Note: the PDK is modified. The flow below ran on ASAP7 with modified .lib files, in which the cells' delays, pin capacitances and power were randomly rescaled. The results are therefore not those of the original ASAP7. The other PDK files (.lef, .gds, wire RC) are unchanged.

`config.mk`:
```
export PLATFORM = asap7
export DESIGN_NAME = tt_um_moving_average_master
export DESIGN_NICKNAME = d
export VERILOG_FILES = /design/src/rtl/ma_pkg.sv /design/src/rtl/ma_strobe_sync.sv /design/src/rtl/tt_um_moving_average_master.sv
export SDC_FILE = /design/constraint.sdc
export NUM_CORES = 1
export LEC_CHECK = 0
export BUFFER_PORTS_ARGS = -buffer_cell BUFx3_ASAP7_75t_R
export CAP_MARGIN = 20
export CORE_MARGIN = 1.2
export CORE_UTILIZATION = 63
export CORNER = TC
export DETAILED_ROUTE_END_ITERATION = 8
export PLACE_DENSITY = 0.83
export RECOVER_POWER = 25
export SETUP_SLACK_MARGIN = 20.0
export SKIP_CTS_REPAIR_TIMING = 1
export SYNTH_ARGS = -nofsm -noshare
export SYNTH_HDL_FRONTEND = slang
export SYNTH_HIERARCHICAL = 1
export SYNTH_MINIMUM_KEEP_SIZE = 0
export SYNTH_SLANG_ARGS = --single-unit
export TC_NLDM_LIB_FILES = /design/modified/asap7sc7p5t_AO_RVT_TT_nldm_211120.lib /design/modified/asap7sc7p5t_INVBUF_RVT_TT_nldm_220122.lib /design/modified/asap7sc7p5t_OA_RVT_TT_nldm_211120.lib /design/modified/asap7sc7p5t_SIMPLE_RVT_TT_nldm_211120.lib /design/modified/asap7sc7p5t_SEQ_RVT_TT_nldm_220123.lib
```
`constraint.sdc`:
```
# times in ps, capacitances in fF
create_clock -name clk -period 1123 [get_ports clk]
set_clock_uncertainty 10 [all_clocks]
set_input_delay 112.3 -clock clk [delete_from_list [all_inputs] [get_ports clk]]
set_output_delay 112.3 -clock clk [all_outputs]
set_load 1 [all_outputs]
```
`src/rtl/ma_pkg.sv`:
```
// Shared constants, select encodings and window helpers for the moving-average tile.
// Optional build macro MA_ROUND_EN switches the average from floor to round-half-up.
package ma_pkg;

    localparam int DATA_W   = 10;
    localparam int MAX_TAPS = 16;
    localparam int SUM_W    = 14;

    localparam logic [7:0] UIO_OE_MASK = 8'h32;

    typedef enum logic [1:0] {
        SEL_N1  = 2'b00,
        SEL_N4  = 2'b01,
        SEL_N8  = 2'b10,
        SEL_N16 = 2'b11
    } sel_e;

    typedef struct packed {
        logic [DATA_W-1:0] data;
        logic              strobe;
    } out_t;

    // log2 of the window length, used as the divide-by-N shift.
    function automatic logic [2:0] sel_shift(input sel_e sel);
        logic [2:0] sh;
        sh = 3'd0;
        unique case (sel)
            SEL_N1:  sh = 3'd0;
            SEL_N4:  sh = 3'd2;
            SEL_N8:  sh = 3'd3;
            SEL_N16: sh = 3'd4;
            default: sh = 3'd0;
        endcase
        return sh;
    endfunction

    // Half of N, added before the shift when rounding; zero when truncating.
    function automatic logic [SUM_W-1:0] round_bias(input sel_e sel);
        logic [SUM_W-1:0] bias;
        bias = '0;
`ifdef MA_ROUND_EN
        unique case (sel)
            SEL_N1:  bias = SUM_W'(0);
            SEL_N4:  bias = SUM_W'(2);
            SEL_N8:  bias = SUM_W'(4);
            SEL_N16: bias = SUM_W'(8);
            default: bias = '0;
        endcase
`else
        bias = '0;
`endif
        return bias;
    endfunction

endpackage

```
`src/rtl/ma_strobe_sync.sv`:
```
// Two-flop synchroniser for the asynchronous strobe plus a rising-edge detector.
// Emits a one-cycle cap pulse per strobe rise while the tile is enabled.
module ma_strobe_sync (
    input  logic clk,
    input  logic rst_n,
    input  logic strobe_in,
    input  logic ena,
    output logic cap
);

    logic s1_q, s1_d;
    logic s2_q, s2_d;
    logic s3_q, s3_d;

    always_comb begin
        s1_d = strobe_in;
        s2_d = s1_q;
        s3_d = s2_q;
    end

    // NOTE: sequential state uses non-blocking assignments so every flop samples pre-edge values.
    always_ff @(posedge clk or negedge rst_n) begin
        if (!rst_n) begin
            s1_q <= 1'b0;
            s2_q <= 1'b0;
            s3_q <= 1'b0;
        end else begin
            s1_q <= s1_d;
            s2_q <= s2_d;
            s3_q <= s3_d;
        end
    end

    // s3 keeps tracking s2 while disabled, so re-enabling on a held-high strobe does not fire.
    assign cap = s2_q & ~s3_q & ena;

endmodule

```
`src/rtl/tt_um_moving_average_master.sv`:
```
// TinyTapeout tile: selectable 1/4/8/16-tap moving average of a 10-bit sample stream.
// Build macro MA_ROUND_EN selects round-half-up instead of floor for the average.
module tt_um_moving_average_master
    import ma_pkg::*;
#(
    parameter int DATA_W   = ma_pkg::DATA_W,
    parameter int MAX_TAPS = ma_pkg::MAX_TAPS
) (
    input  logic       clk,
    input  logic       rst_n,
    input  logic       ena,
    input  logic [7:0] ui_in,
    input  logic [7:0] uio_in,
    output logic [7:0] uo_out,
    output logic [7:0] uio_out,
    output logic [7:0] uio_oe
);

    logic [DATA_W-1:0] data_in;
    logic              strobe_in;
    sel_e              sel;

    assign data_in   = {uio_in[3:2], ui_in};
    assign strobe_in = uio_in[0];
    assign sel       = sel_e'(uio_in[7:6]);

    logic cap;

    ma_strobe_sync u_sync (
        .clk       (clk),
        .rst_n     (rst_n),
        .strobe_in (strobe_in),
        .ena       (ena),
        .cap       (cap)
    );

    logic [DATA_W-1:0] hist_q [MAX_TAPS];
    logic [DATA_W-1:0] hist_d [MAX_TAPS];
    logic              upd_q, upd_d;
    out_t              out_q, out_d;

    always_comb begin
        hist_d = hist_q;
        if (cap) begin
            hist_d[0] = data_in;
            for (int i = 1; i < MAX_TAPS; i++) begin
                hist_d[i] = hist_q[i-1];
            end
        end
    end

    // Partial sums are nested so the 4-, 8- and 16-tap windows share one adder chain.
    logic [SUM_W-1:0] sum4, sum8, sum16, sum_sel, avg_full;

    // NOTE: combinational accumulation uses blocking assignments, with every output defaulted first so no latch forms.
    always_comb begin
        sum4 = '0;
        for (int i = 0; i < 4; i++) begin
            sum4 = sum4 + SUM_W'(hist_q[i]);
        end
        sum8 = sum4;
        for (int i = 4; i < 8; i++) begin
            sum8 = sum8 + SUM_W'(hist_q[i]);
        end
        sum16 = sum8;
        for (int i = 8; i < 16; i++) begin
            sum16 = sum16 + SUM_W'(hist_q[i]);
        end
    end

    always_comb begin
        sum_sel = '0;
        unique case (sel)
            SEL_N1:  sum_sel = SUM_W'(hist_q[0]);
            SEL_N4:  sum_sel = sum4;
            SEL_N8:  sum_sel = sum8;
            SEL_N16: sum_sel = sum16;
            default: sum_sel = '0;
        endcase
        avg_full = (sum_sel + round_bias(sel)) >> sel_shift(sel);
    end

    // The output follows the capture by one clock so the average sees the freshly shifted history.
    always_comb begin
        upd_d        = cap;
        out_d.strobe = upd_q;
        out_d.data   = upd_q ? avg_full[DATA_W-1:0] : out_q.data;
    end

    // NOTE: the history array is reset because warm-up must average against zeros after every reset.
    always_ff @(posedge clk or negedge rst_n) begin
        if (!rst_n) begin
            hist_q <= '{default: '0};
            upd_q  <= 1'b0;
            out_q  <= '0;
        end else begin
            hist_q <= hist_d;
            upd_q  <= upd_d;
            out_q  <= out_d;
        end
    end

    assign uo_out  = out_q.data[7:0];
    assign uio_out = {2'b00, out_q.data[9:8], 2'b00, out_q.strobe, 1'b0};
    assign uio_oe  = UIO_OE_MASK;

    logic unused_ok;
    assign unused_ok = &{1'b0, uio_in[5:4], uio_in[1], avg_full[SUM_W-1:DATA_W]};

endmodule

```
`asap7_excerpts/config.mk`:
```
# Excerpt of asap7/config.mk
# The design's config.mk overrides what is set with ?=.
export DONT_USE_CELLS          = *x1p*_ASAP7* *xp*_ASAP7*
export DONT_USE_CELLS          += SDF* ICG*
export IO_PLACER_H             ?= M4
export IO_PLACER_V             ?= M5
export MIN_ROUTING_LAYER       ?= M2
export MIN_CLK_ROUTING_LAYER   ?= M4
export MAX_ROUTING_LAYER       ?= M7
```
`asap7_excerpts/tech.lef`:
```
# Excerpt of asap7/lef/asap7_tech_1x_201209.lef
LAYER M2
  TYPE ROUTING ;
  DIRECTION HORIZONTAL ;
  WIDTH 0.018 ;
  PITCH 0.045 0.036 ;
END M2
LAYER M3
  TYPE ROUTING ;
  DIRECTION VERTICAL ;
  PITCH 0.036 ;
  WIDTH 0.018 ;
END M3
LAYER M4
  TYPE ROUTING ;
  DIRECTION HORIZONTAL ;
  PITCH 0.048 ;
  WIDTH 0.024 ;
END M4
LAYER M5
  TYPE ROUTING ;
  DIRECTION VERTICAL ;
  PITCH 0.048 ;
  WIDTH 0.024 ;
END M5
LAYER M6
  TYPE ROUTING ;
  DIRECTION HORIZONTAL ;
  PITCH 0.064 ;
  WIDTH 0.032 ;
END M6
LAYER M7
  TYPE ROUTING ;
  DIRECTION VERTICAL ;
  PITCH 0.064 ;
  WIDTH 0.032 ;
  TYPE ROUTING ;
  DIRECTION VERTICAL ;
END M7
# Excerpt of asap7/lef/asap7sc7p5t_28_R_1x_220121a.lef
SITE asap7sc7p5t
  CLASS CORE ;
  SIZE 0.054 BY 0.270 ;
END asap7sc7p5t
```
`asap7_excerpts/setRC.tcl`:
```
# Excerpt of asap7/setRC.tcl
# kohm/um and fF/um, for estimates until the routed wires are extracted.
set_layer_rc -layer M2 -resistance 4.62311E-02 -capacitance 1.84542E-01
set_layer_rc -layer M3 -resistance 3.63251E-02 -capacitance 1.53955E-01
set_layer_rc -layer M4 -resistance 2.03083E-02 -capacitance 1.89434E-01
set_layer_rc -layer M5 -resistance 1.93005E-02 -capacitance 1.71593E-01
set_layer_rc -layer M6 -resistance 1.18619E-02 -capacitance 1.76146E-01
set_layer_rc -layer M7 -resistance 1.25311E-02 -capacitance 1.47030E-01
set_wire_rc -signal -resistance 3.23151E-02 -capacitance 1.73323E-01
set_wire_rc -clock -resistance 5.13971E-02 -capacitance 1.44549E-01
```
`asap7_excerpts/modified/cells.lib`:
```
/* modified .lib: these are not the original PDK's values */
/* An excerpt, not the whole library; the values are the modified ones that the flow read. Cells:
   for some kinds of gate, the type with the most instances after synthesis of run 1. Some cells of
   the worst setup path after layout of run 1 are included. Some of that path's arcs have their
   delay table, with only the index points near the path's slews and loads. Of an arc's conditions,
   only those that set its delay on the path are kept. Further tables are examples, with their first
   few index points only. Units and nominal conditions, the same in each file, are given once.
   Everything else is left out. */
/* /design/modified/asap7sc7p5t_AO_RVT_TT_nldm_211120.lib (modified) */
library (asap7sc7p5t_AO_RVT_TT_nldm_211120) {
  delay_model : table_lookup;
  capacitive_load_unit (1,ff);
  leakage_power_unit : "1pW";
  time_unit : "1ps";
  voltage_unit : "1V";
  nom_voltage : 0.7;
  lu_table_template (delay_template_7x7_x1) {
    variable_1 : input_net_transition;
    variable_2 : total_output_net_capacitance;
  }
  cell (AO21x1_ASAP7_75t_R) {
    area : 0.08748;
    leakage_power () {
      value : 175.933;
    }
    pin (Y) {
      direction : output;
      function : "(A1 * A2) + (B)";
      max_capacitance : 46.08;
    }
    pin (A1) {
      direction : input;
      capacitance : 0.611627;
    }
    pin (A2) {
      direction : input;
      capacitance : 0.627022;
    }
    pin (B) {
      direction : input;
      capacitance : 0.627811;
    }
  }
  cell (AO221x1_ASAP7_75t_R) {
    area : 0.1458;
    pin (Y) {
      direction : output;
      function : "(A1 * A2) + (B1 * B2) + (C)";
      max_capacitance : 46.08;
      timing () {
        related_pin : "B2";
        timing_sense : positive_unate;
        timing_type : combinational;
        when : "(A1 * !A2 * B1 * !C)";
        cell_fall (delay_template_7x7_x1) {
          index_1 ("10, 20, 40");
          index_2 ("0.72, 1.44");
          values ( \
            "21.8328, 24.5655", \
            "24.0004, 26.7374", \
            "28.4628, 31.2089" \
          );
        }
      }
    }
    pin (A1) {
      direction : input;
      capacitance : 0.519101;
    }
    pin (A2) {
      direction : input;
      capacitance : 0.481367;
    }
    pin (B1) {
      direction : input;
      capacitance : 0.56962;
    }
    pin (B2) {
      direction : input;
      capacitance : 0.533449;
    }
    pin (C) {
      direction : input;
      capacitance : 0.529824;
    }
  }
}
/* /design/modified/asap7sc7p5t_INVBUF_RVT_TT_nldm_220122.lib (modified) */
library (asap7sc7p5t_INVBUF_RVT_TT_nldm_211120) {
  lu_table_template (delay_template_7x7_x1) {
    variable_1 : input_net_transition;
    variable_2 : total_output_net_capacitance;
  }
  cell (BUFx2_ASAP7_75t_R) {
    area : 0.0729;
    leakage_power () {
      value : 256.481;
    }
    pin (Y) {
      direction : output;
      function : "A";
      max_capacitance : 92.16;
      timing () {
        related_pin : "A";
        timing_sense : positive_unate;
        timing_type : combinational;
        cell_rise (delay_template_7x7_x1) {
          index_1 ("5, 10");
          index_2 ("1.44, 2.88");
          values ( \
            "11.6546, 13.9364", \
            "12.878, 15.1118" \
          );
        }
      }
    }
    pin (A) {
      direction : input;
      capacitance : 0.496879;
    }
  }
  cell (INVx1_ASAP7_75t_R) {
    area : 0.04374;
    leakage_power () {
      value : 75.2034;
    }
    pin (Y) {
      direction : output;
      function : "!A";
      max_capacitance : 46.08;
      timing () {
        related_pin : "A";
        timing_sense : negative_unate;
        timing_type : combinational;
        cell_rise (delay_template_7x7_x1) {
          index_1 ("10, 20, 40, 80");
          index_2 ("1.44, 2.88, 5.76, 11.52");
          values ( \
            "6.73722, 10.0415, 16.668, 29.8361", \
            "8.85579, 12.2755, 18.8254, 31.9242", \
            "12.0052, 16.3769, 23.1779, 36.2575", \
            "16.3115, 22.4696, 31.5054, 45.2129" \
          );
        }
      }
    }
    pin (A) {
      direction : input;
      capacitance : 0.613729;
    }
  }
}
/* /design/modified/asap7sc7p5t_OA_RVT_TT_nldm_211120.lib (modified) */
library (asap7sc7p5t_OA_RVT_TT_nldm_211120) {
  lu_table_template (delay_template_7x7_x1) {
    variable_1 : input_net_transition;
    variable_2 : total_output_net_capacitance;
  }
  power_lut_template (power_template_7x7_x1) {
    variable_1 : input_transition_time;
    variable_2 : total_output_net_capacitance;
  }
  cell (OA21x2_ASAP7_75t_R) {
    area : 0.10206;
    leakage_power () {
      value : 232.947;
    }
    pin (Y) {
      direction : output;
      function : "(A1 * B) + (A2 * B)";
      max_capacitance : 92.16;
      internal_power () {
        related_pin : "B";
        when : "(!A1 * A2)";
        rise_power (power_template_7x7_x1) {
          index_1 ("5, 10");
          index_2 ("1.44, 2.88");
          values ( \
            "0.242001, 0.253696", \
            "0.236842, 0.248184" \
          );
        }
      }
    }
    pin (A1) {
      direction : input;
      capacitance : 0.521403;
    }
    pin (A2) {
      direction : input;
      capacitance : 0.549798;
    }
    pin (B) {
      direction : input;
      capacitance : 0.538295;
    }
  }
  cell (OA31x2_ASAP7_75t_R) {
    area : 0.2187;
    pin (Y) {
      direction : output;
      function : "(A1 * B1) + (A2 * B1) + (A3 * B1)";
      max_capacitance : 92.16;
      timing () {
        related_pin : "A2";
        timing_sense : positive_unate;
        timing_type : combinational;
        cell_rise (delay_template_7x7_x1) {
          index_1 ("5, 10");
          index_2 ("1.44, 2.88");
          values ( \
            "16.3385, 18.824", \
            "17.2592, 19.7511" \
          );
        }
      }
    }
    pin (A1) {
      direction : input;
      capacitance : 0.828851;
    }
    pin (A2) {
      direction : input;
      capacitance : 0.833138;
    }
    pin (A3) {
      direction : input;
      capacitance : 0.999822;
    }
    pin (B1) {
      direction : input;
      capacitance : 0.471692;
    }
  }
}
/* /design/modified/asap7sc7p5t_SIMPLE_RVT_TT_nldm_211120.lib (modified) */
library (asap7sc7p5t_SIMPLE_RVT_TT_nldm_211120) {
  lu_table_template (delay_template_7x7_x1) {
    variable_1 : input_net_transition;
    variable_2 : total_output_net_capacitance;
  }
  power_lut_template (power_template_7x7_x1) {
    variable_1 : input_transition_time;
    variable_2 : total_output_net_capacitance;
  }
  cell (AND2x2_ASAP7_75t_R) {
    area : 0.08748;
    leakage_power () {
      value : 245.649;
    }
    pin (Y) {
      direction : output;
      function : "(A * B)";
      max_capacitance : 92.16;
    }
    pin (A) {
      direction : input;
      capacitance : 0.468826;
    }
    pin (B) {
      direction : input;
      capacitance : 0.510532;
    }
  }
  cell (AND5x1_ASAP7_75t_R) {
    area : 0.11664;
    pin (Y) {
      direction : output;
      function : "(A * B * C * D * E)";
      max_capacitance : 368.64;
      timing () {
        related_pin : "E";
        timing_sense : positive_unate;
        timing_type : combinational;
        cell_rise (delay_template_7x7_x1) {
          index_1 ("10, 20");
          index_2 ("5.76, 11.52");
          values ( \
            "33.8893, 46.8378", \
            "34.7646, 47.7088" \
          );
        }
      }
    }
    pin (A) {
      direction : input;
      capacitance : 0.49999;
    }
    pin (B) {
      direction : input;
      capacitance : 0.453632;
    }
    pin (C) {
      direction : input;
      capacitance : 0.452732;
    }
    pin (D) {
      direction : input;
      capacitance : 0.454128;
    }
    pin (E) {
      direction : input;
      capacitance : 0.489873;
    }
  }
  cell (FAx1_ASAP7_75t_R) {
    area : 0.20412;
    leakage_power () {
      value : 362.843;
    }
    pin (CON) {
      direction : output;
      function : "(!A * !B) + (!A * !CI) + (!B * !CI)";
      max_capacitance : 46.08;
      internal_power () {
        related_pin : "CI";
        when : "(!A * B)";
        rise_power (power_template_7x7_x1) {
          index_1 ("5, 10, 20");
          index_2 ("0.72, 1.44");
          values ( \
            "0.263324, 0.264346", \
            "0.261461, 0.262361", \
            "0.255777, 0.258508" \
          );
        }
      }
    }
    pin (SN) {
      direction : output;
      function : "(A * B * !CI) + (A * !B * CI) + (!A * B * CI) + (!A * !B * !CI)";
      max_capacitance : 46.08;
    }
    pin (A) {
      direction : input;
      capacitance : 2.08273;
    }
    pin (B) {
      direction : input;
      capacitance : 2.27625;
    }
    pin (CI) {
      direction : input;
      capacitance : 1.70368;
    }
  }
  cell (MAJx2_ASAP7_75t_R) {
    area : 0.13122;
    pin (Y) {
      direction : output;
      function : "(A * B) + (A * C) + (B * C)";
      max_capacitance : 92.16;
      timing () {
        related_pin : "C";
        timing_sense : positive_unate;
        timing_type : combinational;
        when : "(!A * B)";
        cell_fall (delay_template_7x7_x1) {
          index_1 ("10, 20");
          index_2 ("1.44, 2.88, 5.76");
          values ( \
            "26.1419, 29.3776, 34.7046", \
            "28.7616, 31.9981, 37.3245" \
          );
        }
      }
    }
    pin (A) {
      direction : input;
      capacitance : 0.681285;
    }
    pin (B) {
      direction : input;
      capacitance : 1.28559;
    }
    pin (C) {
      direction : input;
      capacitance : 1.09327;
    }
  }
  cell (NAND2x1_ASAP7_75t_R) {
    area : 0.08748;
    leakage_power () {
      value : 184.296;
    }
    pin (Y) {
      direction : output;
      function : "(!A) + (!B)";
      max_capacitance : 46.08;
      timing () {
        related_pin : "A";
        timing_sense : negative_unate;
        timing_type : combinational;
        cell_rise (delay_template_7x7_x1) {
          index_1 ("40, 80");
          index_2 ("1.44, 2.88");
          values ( \
            "13.9262, 17.6799", \
            "19.1661, 24.1737" \
          );
        }
      }
    }
    pin (A) {
      direction : input;
      capacitance : 1.00008;
    }
    pin (B) {
      direction : input;
      capacitance : 1.00023;
    }
  }
  cell (NOR2x1_ASAP7_75t_R) {
    area : 0.08748;
    leakage_power () {
      value : 123.915;
    }
    pin (Y) {
      direction : output;
      function : "(!A * !B)";
      max_capacitance : 46.08;
      timing () {
        related_pin : "A";
        timing_sense : negative_unate;
        timing_type : combinational;
        cell_rise (delay_template_7x7_x1) {
          index_1 ("5, 10, 20");
          index_2 ("0.72, 1.44, 2.88");
          values ( \
            "5.41275, 7.04902, 10.2725", \
            "6.28966, 7.93885, 11.1791", \
            "7.68195, 9.51706, 12.7747" \
          );
        }
      }
    }
    pin (A) {
      direction : input;
      capacitance : 0.921251;
    }
    pin (B) {
      direction : input;
      capacitance : 0.935806;
    }
  }
  cell (OR2x2_ASAP7_75t_R) {
    area : 0.08748;
    leakage_power () {
      value : 211.762;
    }
    pin (Y) {
      direction : output;
      function : "(A) + (B)";
      max_capacitance : 92.16;
      timing () {
        related_pin : "B";
        timing_sense : positive_unate;
        timing_type : combinational;
        cell_rise (delay_template_7x7_x1) {
          index_1 ("5, 10, 20");
          index_2 ("1.44, 2.88, 5.76");
          values ( \
            "11.624, 13.832, 17.7878", \
            "12.7283, 14.9751, 18.9267", \
            "14.906, 17.0936, 21.0341" \
          );
        }
      }
    }
    pin (A) {
      direction : input;
      capacitance : 0.450978;
    }
    pin (B) {
      direction : input;
      capacitance : 0.46348;
    }
  }
  cell (TIEHIx1_ASAP7_75t_R) {
    area : 0.04374;
    leakage_power () {
      value : 1.12235;
    }
    pin (H) {
      direction : output;
      function : "1";
    }
  }
  cell (XNOR2x1_ASAP7_75t_R) {
    area : 0.17496;
    pin (Y) {
      direction : output;
      function : "(A * B) + (!A * !B)";
      max_capacitance : 46.08;
      timing () {
        related_pin : "B";
        timing_sense : negative_unate;
        timing_type : combinational;
        when : "!A";
        cell_rise (delay_template_7x7_x1) {
          index_1 ("10, 20");
          index_2 ("0.72, 1.44, 2.88");
          values ( \
            "6.90168, 8.65698, 12.0752", \
            "8.38392, 10.2592, 13.6759" \
          );
        }
      }
    }
    pin (A) {
      direction : input;
      capacitance : 1.23084;
    }
    pin (B) {
      direction : input;
      capacitance : 1.22824;
    }
  }
  cell (XNOR2x2_ASAP7_75t_R) {
    area : 0.16038;
    leakage_power () {
      value : 555.862;
    }
    pin (Y) {
      direction : output;
      function : "(A * B) + (!A * !B)";
      max_capacitance : 92.16;
    }
    pin (A) {
      direction : input;
      capacitance : 0.787851;
    }
    pin (B) {
      direction : input;
      capacitance : 0.761682;
    }
  }
}
/* /design/modified/asap7sc7p5t_SEQ_RVT_TT_nldm_220123.lib (modified) */
library (asap7sc7p5t_SEQ_RVT_TT_nldm_220123) {
  lu_table_template (delay_template_7x7) {
    variable_1 : input_net_transition;
    variable_2 : total_output_net_capacitance;
  }
  power_lut_template (passive_power_template_7x1) {
    variable_1 : input_transition_time;
  }
  cell (DFFASRHQNx1_ASAP7_75t_R) {
    area : 0.37908;
    leakage_power () {
      value : 513.628;
    }
    pin (QN) {
      direction : output;
      function : "IQN";
      max_capacitance : 46.08;
      timing () {
        related_pin : "CLK";
        timing_sense : non_unate;
        timing_type : rising_edge;
        cell_fall (delay_template_7x7) {
          index_1 ("10, 20, 40");
          index_2 ("0.72, 1.44, 2.88");
          values ( \
            "41.0611, 45.492, 52.3985", \
            "43.6128, 48.0448, 54.9527", \
            "47.9128, 52.3502, 59.2602" \
          );
        }
      }
    }
    pin (CLK) {
      direction : input;
      capacitance : 0.444383;
      internal_power () {
        when : "(!D * !RESETN * !SETN * !QN)";
        rise_power (passive_power_template_7x1) {
          index_1 ("5, 10, 20");
          values ( \
            "0.309736, 0.306365, 0.300704" \
          );
        }
      }
    }
    pin (D) {
      direction : input;
      capacitance : 0.539212;
    }
    pin (RESETN) {
      direction : input;
      capacitance : 0.710198;
    }
    pin (SETN) {
      direction : input;
      capacitance : 1.03627;
    }
    ff (IQN,IQNN) {
      clear : "!SETN";
      clocked_on : "CLK";
      next_state : "!D";
      preset : "!RESETN";
    }
  }
}
```
The following results are with the modified .lib, not the original.
=== After elaboration in Yosys (flattened, before gate mapping) ===
Cells that the tools add are included.

* Bits in registers: 175
* Output and inout bits: 24

* Equality and inequality tests: 3
* Bitwise gates (word level): 3
* $add $sub $neg: 15
* Mux-type cells: 2
* Reductions and logical operators: 1
* Shift operators: 1

{| class="wikitable"
|+ Operators with widths
! operator !! count
|-
| adder 14 x 10 -> 14 bit || 11
|-
| case mux 14 bit (4 select lines) || 1
|-
| adder 13 x 10 -> 14 bit || 1
|-
| right shift 14 x 3 -> 10 bit || 1
|-
| adder 12 x 10 -> 13 bit || 1
|-
| adder 11 x 10 -> 12 bit || 1
|-
| case mux 3 bit (4 select lines) || 1
|-
| adder 10 x 10 -> 11 bit || 1
|-
| equality test 2 bit (second input constant) || 2
|-
| AND 1 bit || 2
|-
| equality test 2 x 1 -> 1 bit (second input constant) || 1
|-
| logical NOT 2 bit || 1
|-
| NOT 1 bit || 1
|}

=== Logic depth before layout (Yosys ltp) ===
Gate-level depths: netlist of run 1.

* Word-level depth: 17
* Mapped depth: 34
* Depth with buffers taken out: 33

=== Hierarchy ===
Netlist of run 1, hierarchy kept.

{| class="wikitable"
|+ Modules (own cells, without submodules)
! module !! area each (um2) !! cells an instance !! seq. area each (um2) !! times used
|-
| tt_um_moving_average_master || 168.691 || 1236 || 65.202 || 1
|-
| ma_strobe_sync || 1.502 || 7 || 1.137 || 1
|}

=== Worst setup path before layout of run 1 ===
Ideal clock, no wire load.

* Path kind: reg-to-reg
* Start: register hist_q[121] in the netlist's numbering
* End: register out_q, in the netlist uio_out[4]
* Data arrival time: 905.0 ps
* Stages on the path, launching flop included: 33
* Path slack: 194.0 ps
* Period minus slack after synthesis: 929.0 ps
* Setup time: 14.0 ps
* Required time: 1099.0 ps
* Path buffers: 0
* Cells stage by stage: DFFASRHQNx1 -> INVx1 -> FAx1 -> FAx1 -> NAND2x1 -> FAx1 -> FAx1 -> INVx1 -> FAx1 -> INVx1 -> FAx1 -> FAx1 -> MAJx2 -> MAJx2 -> XNOR2x2 -> FAx1 -> INVx1 -> FAx1 -> INVx1 -> FAx1 -> INVx1 -> FAx1 -> XNOR2x2 -> OR4x1 -> OA21x2 -> OA211x2 -> OA22x2 -> MAJx2 -> MAJx2 -> XNOR2x1 -> AND5x1 -> OR2x2 -> OA31x2

* Cells in the longest elaborated chain, start to end: 15

{| class="wikitable"
|+ RTL lines
! what !! line !! text
|-
| start: declaration || tt_um_moving_average_master.sv:37 || <nowiki>logic [DATA_W-1:0] hist_q [MAX_TAPS];</nowiki>
|-
| start signal: assignment || tt_um_moving_average_master.sv:97 || <nowiki>hist_q <= hist_d;</nowiki>
|-
| adder 12 x 10 -> 13 bit * || tt_um_moving_average_master.sv:59 || <nowiki>sum4 = sum4 + SUM_W'(hist_q[i]);</nowiki>
|-
| adder 13 x 10 -> 14 bit || tt_um_moving_average_master.sv:63 || <nowiki>sum8 = sum8 + SUM_W'(hist_q[i]);</nowiki>
|-
| adder 14 x 10 -> 14 bit (3 in a row) || tt_um_moving_average_master.sv:63 ||
|-
| adder 14 x 10 -> 14 bit (8 in a row) || tt_um_moving_average_master.sv:67 || <nowiki>sum16 = sum16 + SUM_W'(hist_q[i]);</nowiki>
|-
| case mux 14 bit (4 select lines) * || tt_um_moving_average_master.sv:73 || <nowiki>unique case (sel)</nowiki>
|-
| right shift 14 x 3 -> 10 bit * || tt_um_moving_average_master.sv:80 || <nowiki>avg_full = (sum_sel + round_bias(sel)) >> sel_shift(sel);</nowiki>
|-
| end signal: assignment || tt_um_moving_average_master.sv:99 || <nowiki>out_q <= out_d;</nowiki>
|-
| end: declaration || tt_um_moving_average_master.sv:40 || <nowiki>out_t out_q, out_d;</nowiki>
|}

Mark *: on every way between the ends. The rest lies on a longest branch, timed or not.
A chain may end at the register's enable or synchronous reset.

=== Worst setup path in the final report of run 1 ===
* Start: register hist_q[131] in the netlist's numbering
* End: register out_q, in the netlist uio_out[4]

* Cells in the longest elaborated chain, start to end: 16

{| class="wikitable"
|+ RTL lines
! what !! line
|-
| adder 11 x 10 -> 12 bit * || tt_um_moving_average_master.sv:59
|-
| adder 12 x 10 -> 13 bit * || tt_um_moving_average_master.sv:59
|-
| adder 13 x 10 -> 14 bit || tt_um_moving_average_master.sv:63
|-
| adder 14 x 10 -> 14 bit (3 in a row) || tt_um_moving_average_master.sv:63
|-
| adder 14 x 10 -> 14 bit (8 in a row) || tt_um_moving_average_master.sv:67
|-
| case mux 14 bit (4 select lines) * || tt_um_moving_average_master.sv:73
|-
| right shift 14 x 3 -> 10 bit * || tt_um_moving_average_master.sv:80
|}

Marked as above.

=== The excerpt's cells in the synthesized netlist of run 1 ===
{| class="wikitable"
|+ Cells by type
! library cell !! count !! total area (um2)
|-
| INVx1 || 305 || 13.341
|-
| DFFASRHQNx1 || 175 || 66.339
|-
| OA21x2 || 165 || 16.840
|-
| NAND2x1 || 162 || 14.172
|-
| FAx1 || 119 || 24.290
|-
| BUFx2 || 57 || 4.155
|-
| AO21x1 || 37 || 3.237
|-
| XNOR2x2 || 32 || 5.132
|-
| NOR2x1 || 26 || 2.274
|-
| AND2x2 || 21 || 1.837
|-
| MAJx2 || 14 || 1.837
|-
| AO221x1 || 11 || 1.604
|-
| OR2x2 || 11 || 0.962
|-
| XNOR2x1 || 3 || 0.525
|-
| OA31x2 || 2 || 0.437
|-
| TIEHIx1 || 2 || 0.087
|-
| AND5x1 || 1 || 0.117
|-
| types not in the excerpt (26) || 100 || 13.005
|-
| total || 1243 || 170.192
|}

=== Slew, load and delay along the final worst setup path of run 1 ===
Loads are pin plus wire capacitance. Wire resistance can move a delay away from a plain table lookup.

* Path kind: reg-to-reg
* Launch clock arrival: 55.7 ps

{| class="wikitable"
|+ Arcs
! library cell !! arc !! edge in and out !! input wire delay (ps) !! input transition (ps) !! load capacitance (fF) !! arc delay (ps) !! arrival at the output (ps)
|-
| DFFASRHQNx1 || CLK to QN || rise to fall || 0.0 || 13.2 || 1.75 || 47.8 || 103.5
|-
| INVx1 || A to Y || fall to rise || 0.1 || 23.1 || 3.04 || 13.1 || 116.7
|-
| FAx1 || B to SN || rise to fall || 0.3 || 18.6 || 2.52 || 67.6 || 184.7
|-
| FAx1 || B to SN || fall to fall || 0.2 || 71.0 || 2.26 || 78.5 || 263.4
|-
| NAND2x1 || A to Y || fall to rise || 0.1 || 64.6 || 1.83 || 18.3 || 281.9
|-
| FAx1 || CI to SN || rise to fall || 0.1 || 19.3 || 3.27 || 80.0 || 362.0
|-
| FAx1 || CI to CON || fall to rise || 0.4 || 90.2 || 0.66 || 35.8 || 398.2
|-
| FAx1 || CON to SN || rise to fall || 0.0 || 48.1 || 0.66 || 17.3 || 415.5
|-
| INVx1 || A to Y || fall to rise || 0.0 || 34.9 || 2.16 || 13.2 || 428.7
|-
| FAx1 || A to CON || rise to fall || 0.1 || 16.2 || 0.76 || 16.3 || 445.2
|-
| INVx1 || A to Y || fall to rise || 0.0 || 21.3 || 1.76 || 9.8 || 455.1
|-
| FAx1 || CI to CON || rise to fall || 0.1 || 12.1 || 3.83 || 31.4 || 486.5
|-
| [10 not listed] || n/a || n/a || n/a || n/a || n/a || n/a || n/a
|-
| FAx1 || CI to SN || rise to fall || 0.1 || 13.3 || 0.78 || 36.4 || 737.6
|-
| INVx1 || A to Y || fall to rise || 0.1 || 30.5 || 2.32 || 12.9 || 750.6
|-
| FAx1 || B to SN || rise to fall || 0.1 || 16.2 || 6.14 || 125.5 || 876.2
|-
| OA211x2 || C to Y || fall to fall || 0.7 || 130.7 || 0.58 || 47.6 || 924.5
|-
| AO221x1 || B2 to Y || fall to fall || 0.0 || 10.1 || 0.59 || 21.4 || 945.9
|-
| OA22x2 || B2 to Y || fall to fall || 0.1 || 9.0 || 2.23 || 18.3 || 964.3
|-
| MAJx2 || C to Y || fall to fall || 0.3 || 10.1 || 2.24 || 27.9 || 992.5
|-
| MAJx2 || C to Y || fall to fall || 0.1 || 14.6 || 3.92 || 32.3 || 1024.9
|-
| XNOR2x1 || B to Y || fall to rise || 0.4 || 19.9 || 1.27 || 9.8 || 1035.1
|-
| AND5x1 || E to Y || rise to rise || 0.1 || 15.9 || 0.48 || 22.5 || 1057.7
|-
| OR2x2 || B to Y || rise to rise || 0.0 || 8.0 || 0.86 || 11.4 || 1069.1
|-
| OA31x2 || A2 to Y || rise to rise || 0.1 || 5.5 || 0.74 || 15.2 || 1084.4
|}

* Data arrival time: 1084.4 ps
* Required time: 1153.1 ps
* Path slack: 68.7 ps

The following results are with the modified .lib, not the original.
==> out/metrics.csv, run 1 <==
metric;value;unit
Root Buffer;BUFx4;
cell mode on critical path;FAx1;
Slew Viols, Final;0;
layout cell share with drive strength beyond 1;24.48;%
worst-skew pair later-pin latency;57;ps
worst min path class;reg2reg;
worst setup path start;hist_q[131];
die area;354.8;um2
hold path depth;1;
# rows;60;
max_slew headroom;8.499;%
GRT Total Usage;9.291;%
nets@finish;1559;
post-DP HPWL;1937;um
ant diodes;0;
RR Endpoint;uio_out[4];
DR DRC count;0;
wire per inst;1.676;um
ANT nets after route;0;
average size of a mapped cell;0.1369;um2
Final Instance Area;186.9;um2
largest family of logic cells by synthesized area;compound AO/OA/AOI/OAI gates;
placed cells;1522;
Worst-Margin Slew;292.8;ps
CTS Buf Count;17;
Post-Syn Area;170.2;um2
Worst path slowest cell;FAx1;
global-route wire length before repair;4507;um
outcome;finished clean;
Max-Cap Viols;0;
share of the synthesized area in the top cell type;38.98;%
die height;18.84;um
clk slew on worst S/H paths;16;ps
# H-tree levels;4;
crit end category;register;
crit path kind;reg2reg;
RePlAce Congestion;0.5566;
area grow syn2layout;9.827;%
Top FF cell, synth;DFFASRHQNx1;
simple logic cell fraction of the synthesized area;13.31;%
number of cells on the critical path;31;
Cells after Synth;1243;
Tmin final;1054;ps
DRT iter0 DRCs;337;
Buf/Inv on CP;6;
final cell count without fillers;1554;
RSZ-0062 raised after global routing;false;
CP delay by family, top;adder cells;
Sequential Area;66.34;um2
overflow left after global routing;0;
Hold Startpoint;u_sync/s1_q;
crit path DAT;1084;ps
hold violation total from the final report;0;
Critical Path Sink;uio_out[4];
post-synthesis sequential area ratio;38.98;%
multi-input logic area;85.89;um2
fin crit share;93.88;%
IO buf count;26;
Reg2Reg Setup Slack;69;ps
post-synthesis adder-cell area fraction;15.52;%
Die X;18.84;um
routed vias;10171;
DR pass1 iterations;6;
Peak Freq;0.9485;GHz
Yosys warning count;33;
Placed Area;180.8;um2
endpoints failing setup;0;
Initial Utilization;64.21;%
Clock Tree Buf Depth;2;
I/O pin total;43;
Synth cell types;43;
reg2reg path depth;31;
crit path launch type;register;
TNS Setup;0;ps
total clock sinks;175;
maximum fanout along the worst path;8;
Post-synth ARST share;100.0;%
core area;265.1;um2
worst r2r src;hist_q[131];
largest net degree at the start of global routing;149;
largest cells by area after synthesis;DFFASRHQNx1 39%, FAx1 14%, OA21x2 9.9%;
Layout fillers;1286;
crit-path max cell delay;125;ps
area share of xor/xnor cells in the synthesized design;5.037;%
complex-gate fraction of the synthesized area;16.59;%
number of global-route vias before repair;9632;
Total Wirelength;2604;um
CP required;1153;ps
via-per-instance ratio;6.545;
#FFs+latches synth;175;
largest area contributor in the netlist;DFFASRHQNx1;
CTS tree;done;
## cell usage in the layout, fill, tap and decap left out, types with 3 or more instances in the layout
cell,n
AO22x1,5
BUFx10,16
XNOR2x1,3
TIELOx1,10
XOR2x2,16
OAI22x1,3
AO21x1,37
NOR2x1,26
AO211x2,4
TIEHIx1,178
INVx5,4
OR2x2,11
AO221x1,11
OA21x2,165
OAI21x1,4
OA211x2,11
OR4x1,4
MAJx2,14
AOI211x1,3
OR3x1,5
BUFx2,4
DFFASRHQNx1,175
FAx1,119
NAND2x1,162
OA22x2,3
INVx1,305
XNOR2x2,32
AND3x1,16
AND2x2,21
BUFx3,29
AOI21x1,5
CKINVDCx6p67,3
## how the worst min path moves through the flow
stage	slack, ps	to
6_report	23	u_sync/s2_q
5_1_grt	24	u_sync/s2_q
4_1_cts	24	u_sync/s2_q
3_5_place_dp	24	u_sync/s2_q
3_3_place_gp	23	u_sync/s2_q
2_1_floorplan	23	u_sync/s2_q
## metrics by stage
step                hold WS (ps)  util [%]  worst slack, ps
CTS                        23.52     70.69            57.78
floorplan                  22.97         -            194.0
finish                     23.18     70.52            68.67
global route               24.27     70.52            20.39
detailed placement         24.05     68.21            64.97
global placement           23.34     68.05            82.29
## final cells by class
cell class,instances,area share [%]
sequential,175,35.49
multi-input combinational,699,45.95
tie,188,4.399
timing repair buffer,34,1.591
clock inverter,14,1.482
inverter,306,7.176
tap,120,1.872
clock buffer,18,2.036
## synth_stat cells, types with 3 or more instances
master       count
AOI21x1          5
AO221x1         11
DFFASRHQNx1    175
MAJx2           14
XNOR2x1          3
AND2x2          21
BUFx3            3
OR3x1            5
OR2x2           11
XOR2x2          16
BUFx2           57
AO22x1           5
XNOR2x2         32
OA22x2           3
OR4x1            4
OA211x2         11
OAI21x1          4
AOI211x1         3
FAx1           119
OA21x2         165
NOR2x1          26
AO21x1          37
INVx1          305
OAI22x1          3
AND3x1          16
AO211x2          4
NAND2x1        162
## flip-flops by register name (all words and copies together), names as in the netlist
register     count
hist_q         160
u_sync/s1_q      1
u_sync/s2_q      1
u_sync/s3_q      1
uio_out          3
uo_out           8
upd_q            1
## cell families (layout without fill, tap and decap cells)
logic type	Yosys count	after routing
other	3	188
AND/OR/NAND/NOR	253	253
XOR/XNOR	53	53
adder cells (fa/ha/maj)	135	135
buffers and inverters	366	372
AO/OA/AOI/OAI	258	258
flip-flops	175	175
## metal layers
metal | vias up | GRT usage (%) | wire length, um
M1 | 3673 | - | -
M2 | 5849 | 23.29 | 933
M3 | 594 | 18.87 | 1371
M4 | 55 | 1.575 | 244
M5 | 0 | 1.906 | 54
M6 | 0 | 0 | 0
M7 | - | 0 | 0
Power of run 1 is left out: the tool's default activity adds up to more than one toggle a clock period on the data nets, which glitch-free logic cannot reach.
==> run 2, diff against run 1 <==
- PLACE_DENSITY: 0.83 -> 0.93
The following results are with the modified .lib, not the original.
==> out/metrics.csv, run 2 (synthesized netlist as in run 1, its figures left out) <==
metric;value;unit;change
CTS tree;done;;unchanged
most common cell after layout, fill and taps aside;INVx1;;unchanged
DR DRC count;0;;unchanged
# rows;60;;unchanged
ANT nets after route;0;;unchanged
worst r2r src;hist_q[121];;was hist_q[131]
final cell count without fillers;1553;;was 1554
core area;265.1;um2;unchanged
WHS Endpoint;u_sync/s2_q;;unchanged
wl on M2;891;um;was 933 um
number of global-route vias before repair;9973;;was 9632
RSZ-0062 raised after global routing;false;;unchanged
Max-Cap Viols;2;;was 0
max_slew headroom;-94.77;%;was 8.499%
hold violation total from the final report;0;;unchanged
worst min path class;reg2reg;;unchanged
Root Buffer;BUFx4;;unchanged
largest net degree at the start of global routing;132;;was 149
Biggest register;hist_q;;unchanged
CP required;1154;ps;was 1153 ps
Die X;18.84;um;unchanged
number of cells on the critical path;31;;unchanged
crit-path max cell delay;123;ps;was 125 ps
maximum fanout along the worst path;8;;unchanged
Total Wirelength;2692;um;was 2604 um
TNS Setup;0;ps;unchanged
Worst path slowest cell;FAx1;;unchanged
fin crit share;94.85;%;was 93.88%
crit path kind;reg2reg;;unchanged
Buf/Inv on CP;6;;unchanged
GRT Total Usage;9.508;%;was 9.291%
total clock sinks;175;;unchanged
commonest non-fill, non-tap cells in the layout;305 x INVx1, 178 x TIEHIx1, 175 x DFFASRHQNx1;;unchanged
failing checks;max-capacitance violations, max-slew violations;;
placed cells;1521;;was 1522
M3 wire length;1478;um;was 1371 um
cell mode on critical path;FAx1;;unchanged
Clock Tree Buf Depth;2;;unchanged
worst-skew pair later-pin latency;57;ps;about the same
DR pass1 iterations;4;;was 6
crit end category;register;;unchanged
routed vias;10436;;was 10171
DRT iter0 DRCs;387;;was 337
clk slew on worst S/H paths;13;ps;was 16 ps
Core Util, Final;69.95;%;was 70.52%
Initial Utilization;64.21;%;unchanged
nets@finish;1558;;was 1559
die area;354.8;um2;unchanged
ant diodes;0;;unchanged
CTS Buf Count;17;;unchanged
RR Endpoint;uio_out[4];;unchanged
CP delay by family, top;adder cells;;unchanged
Layout fillers;1112;;was 1286
global-route wire length before repair;4613;um;was 4507 um
I/O pin total;43;;unchanged
crit path DAT;1096;ps;was 1084 ps
via-per-instance ratio;6.720;;was 6.545
Peak Freq;0.9388;GHz;was 0.9485 GHz
routed wl M4;266;um;was 244 um
IO buf count;26;;unchanged
Worst-Margin Slew;623.3;ps;was 292.8 ps
overflow left after global routing;0;;unchanged
Final Instance Area;185.4;um2;was 186.9 um2
layout cell share with drive strength beyond 1;24.35;%;was 24.48%
Placed Area;180.4;um2;was 180.8 um2
endpoints failing setup;0;;unchanged
Slew Viols, Final;236;;was 0
reg2reg path depth;31;;unchanged
post-DP HPWL;1974;um;was 1937 um
wire per inst;1.733;um;was 1.676 um
crit path launch type;register;;unchanged
area grow syn2layout;8.935;%;was 9.827%
max reg flops;160;;unchanged
die height;18.84;um;unchanged
RePlAce Congestion;0.5704;;was 0.5566
outcome;finished, violations left;;was finished clean
Tmin final;1065;ps;was 1054 ps
hold path depth;1;;unchanged
Hold Startpoint;u_sync/s1_q;;unchanged
# H-tree levels;4;;unchanged
Reg2Reg Setup Slack;58;ps;was 69 ps
[run 2: cell count changes in the layout (fill, tap and decap cells not counted), sizes merged]
cell	delta
CKINVDC	-5
BUF	-1
INV	+5
[run 2: per-stage QoR]
step | worst slack (ps) | hold slack [ps]
CTS | 72.35 | 19.73
global route | 22.89 | 22.21
floorplan | 194.0 | 22.97
detailed placement | 75.78 | 23.16
global placement | 82.84 | 23.22
finish | 57.84 | 21.34
[run 2: worst max-delay path by stage]
stage                startpoint         end  slack, ps
detailed placement  hist_q[121]  uio_out[4]         76
global placement    hist_q[121]  uio_out[4]         83
floorplan           hist_q[121]  uio_out[4]        194
CTS                 hist_q[121]  uio_out[4]         72
global route        hist_q[131]  uio_out[4]         23
finish              hist_q[121]  uio_out[4]         58
[run 2: worst register-to-register path, delay by kind of cell, from the launching register on]
kind / cells / stage delay [ps]
AO/OA/AOI/OAI: 6 / 154
XOR/XNOR: 2 / 34
adder cells (fa/ha/maj): 13 / 674
buffers and inverters: 6 / 72
flip-flops: 1 / 47
AND/OR/NAND/NOR: 4 / 61
[run 2: per-layer routing]
layer | up-vias | global-route usage, % | share of wire, %
M2 | 6003 | 22.64 | 33
M6 | 0 | 0 | 0
M7 | - | 0 | 0
M4 | 73 | 1.985 | 9.9
M1 | 3669 | - | -
M5 | 0 | 1.728 | 2.0
M3 | 691 | 20.16 | 55
[run 2: cell type report]
class	count	area, um2	share of cell area [%]
multi-input cells	699	85.77	46.26
clock inverters	14	1.458	0.7864
inverters	306	13.41	7.235
tie cells	188	8.223	4.435
well taps	120	3.499	1.887
flip-flops and latches	175	66.34	35.78
clock buffers	18	3.805	2.053
repair buffers	33	2.887	1.557
Power of run 2 is left out for the same reason.
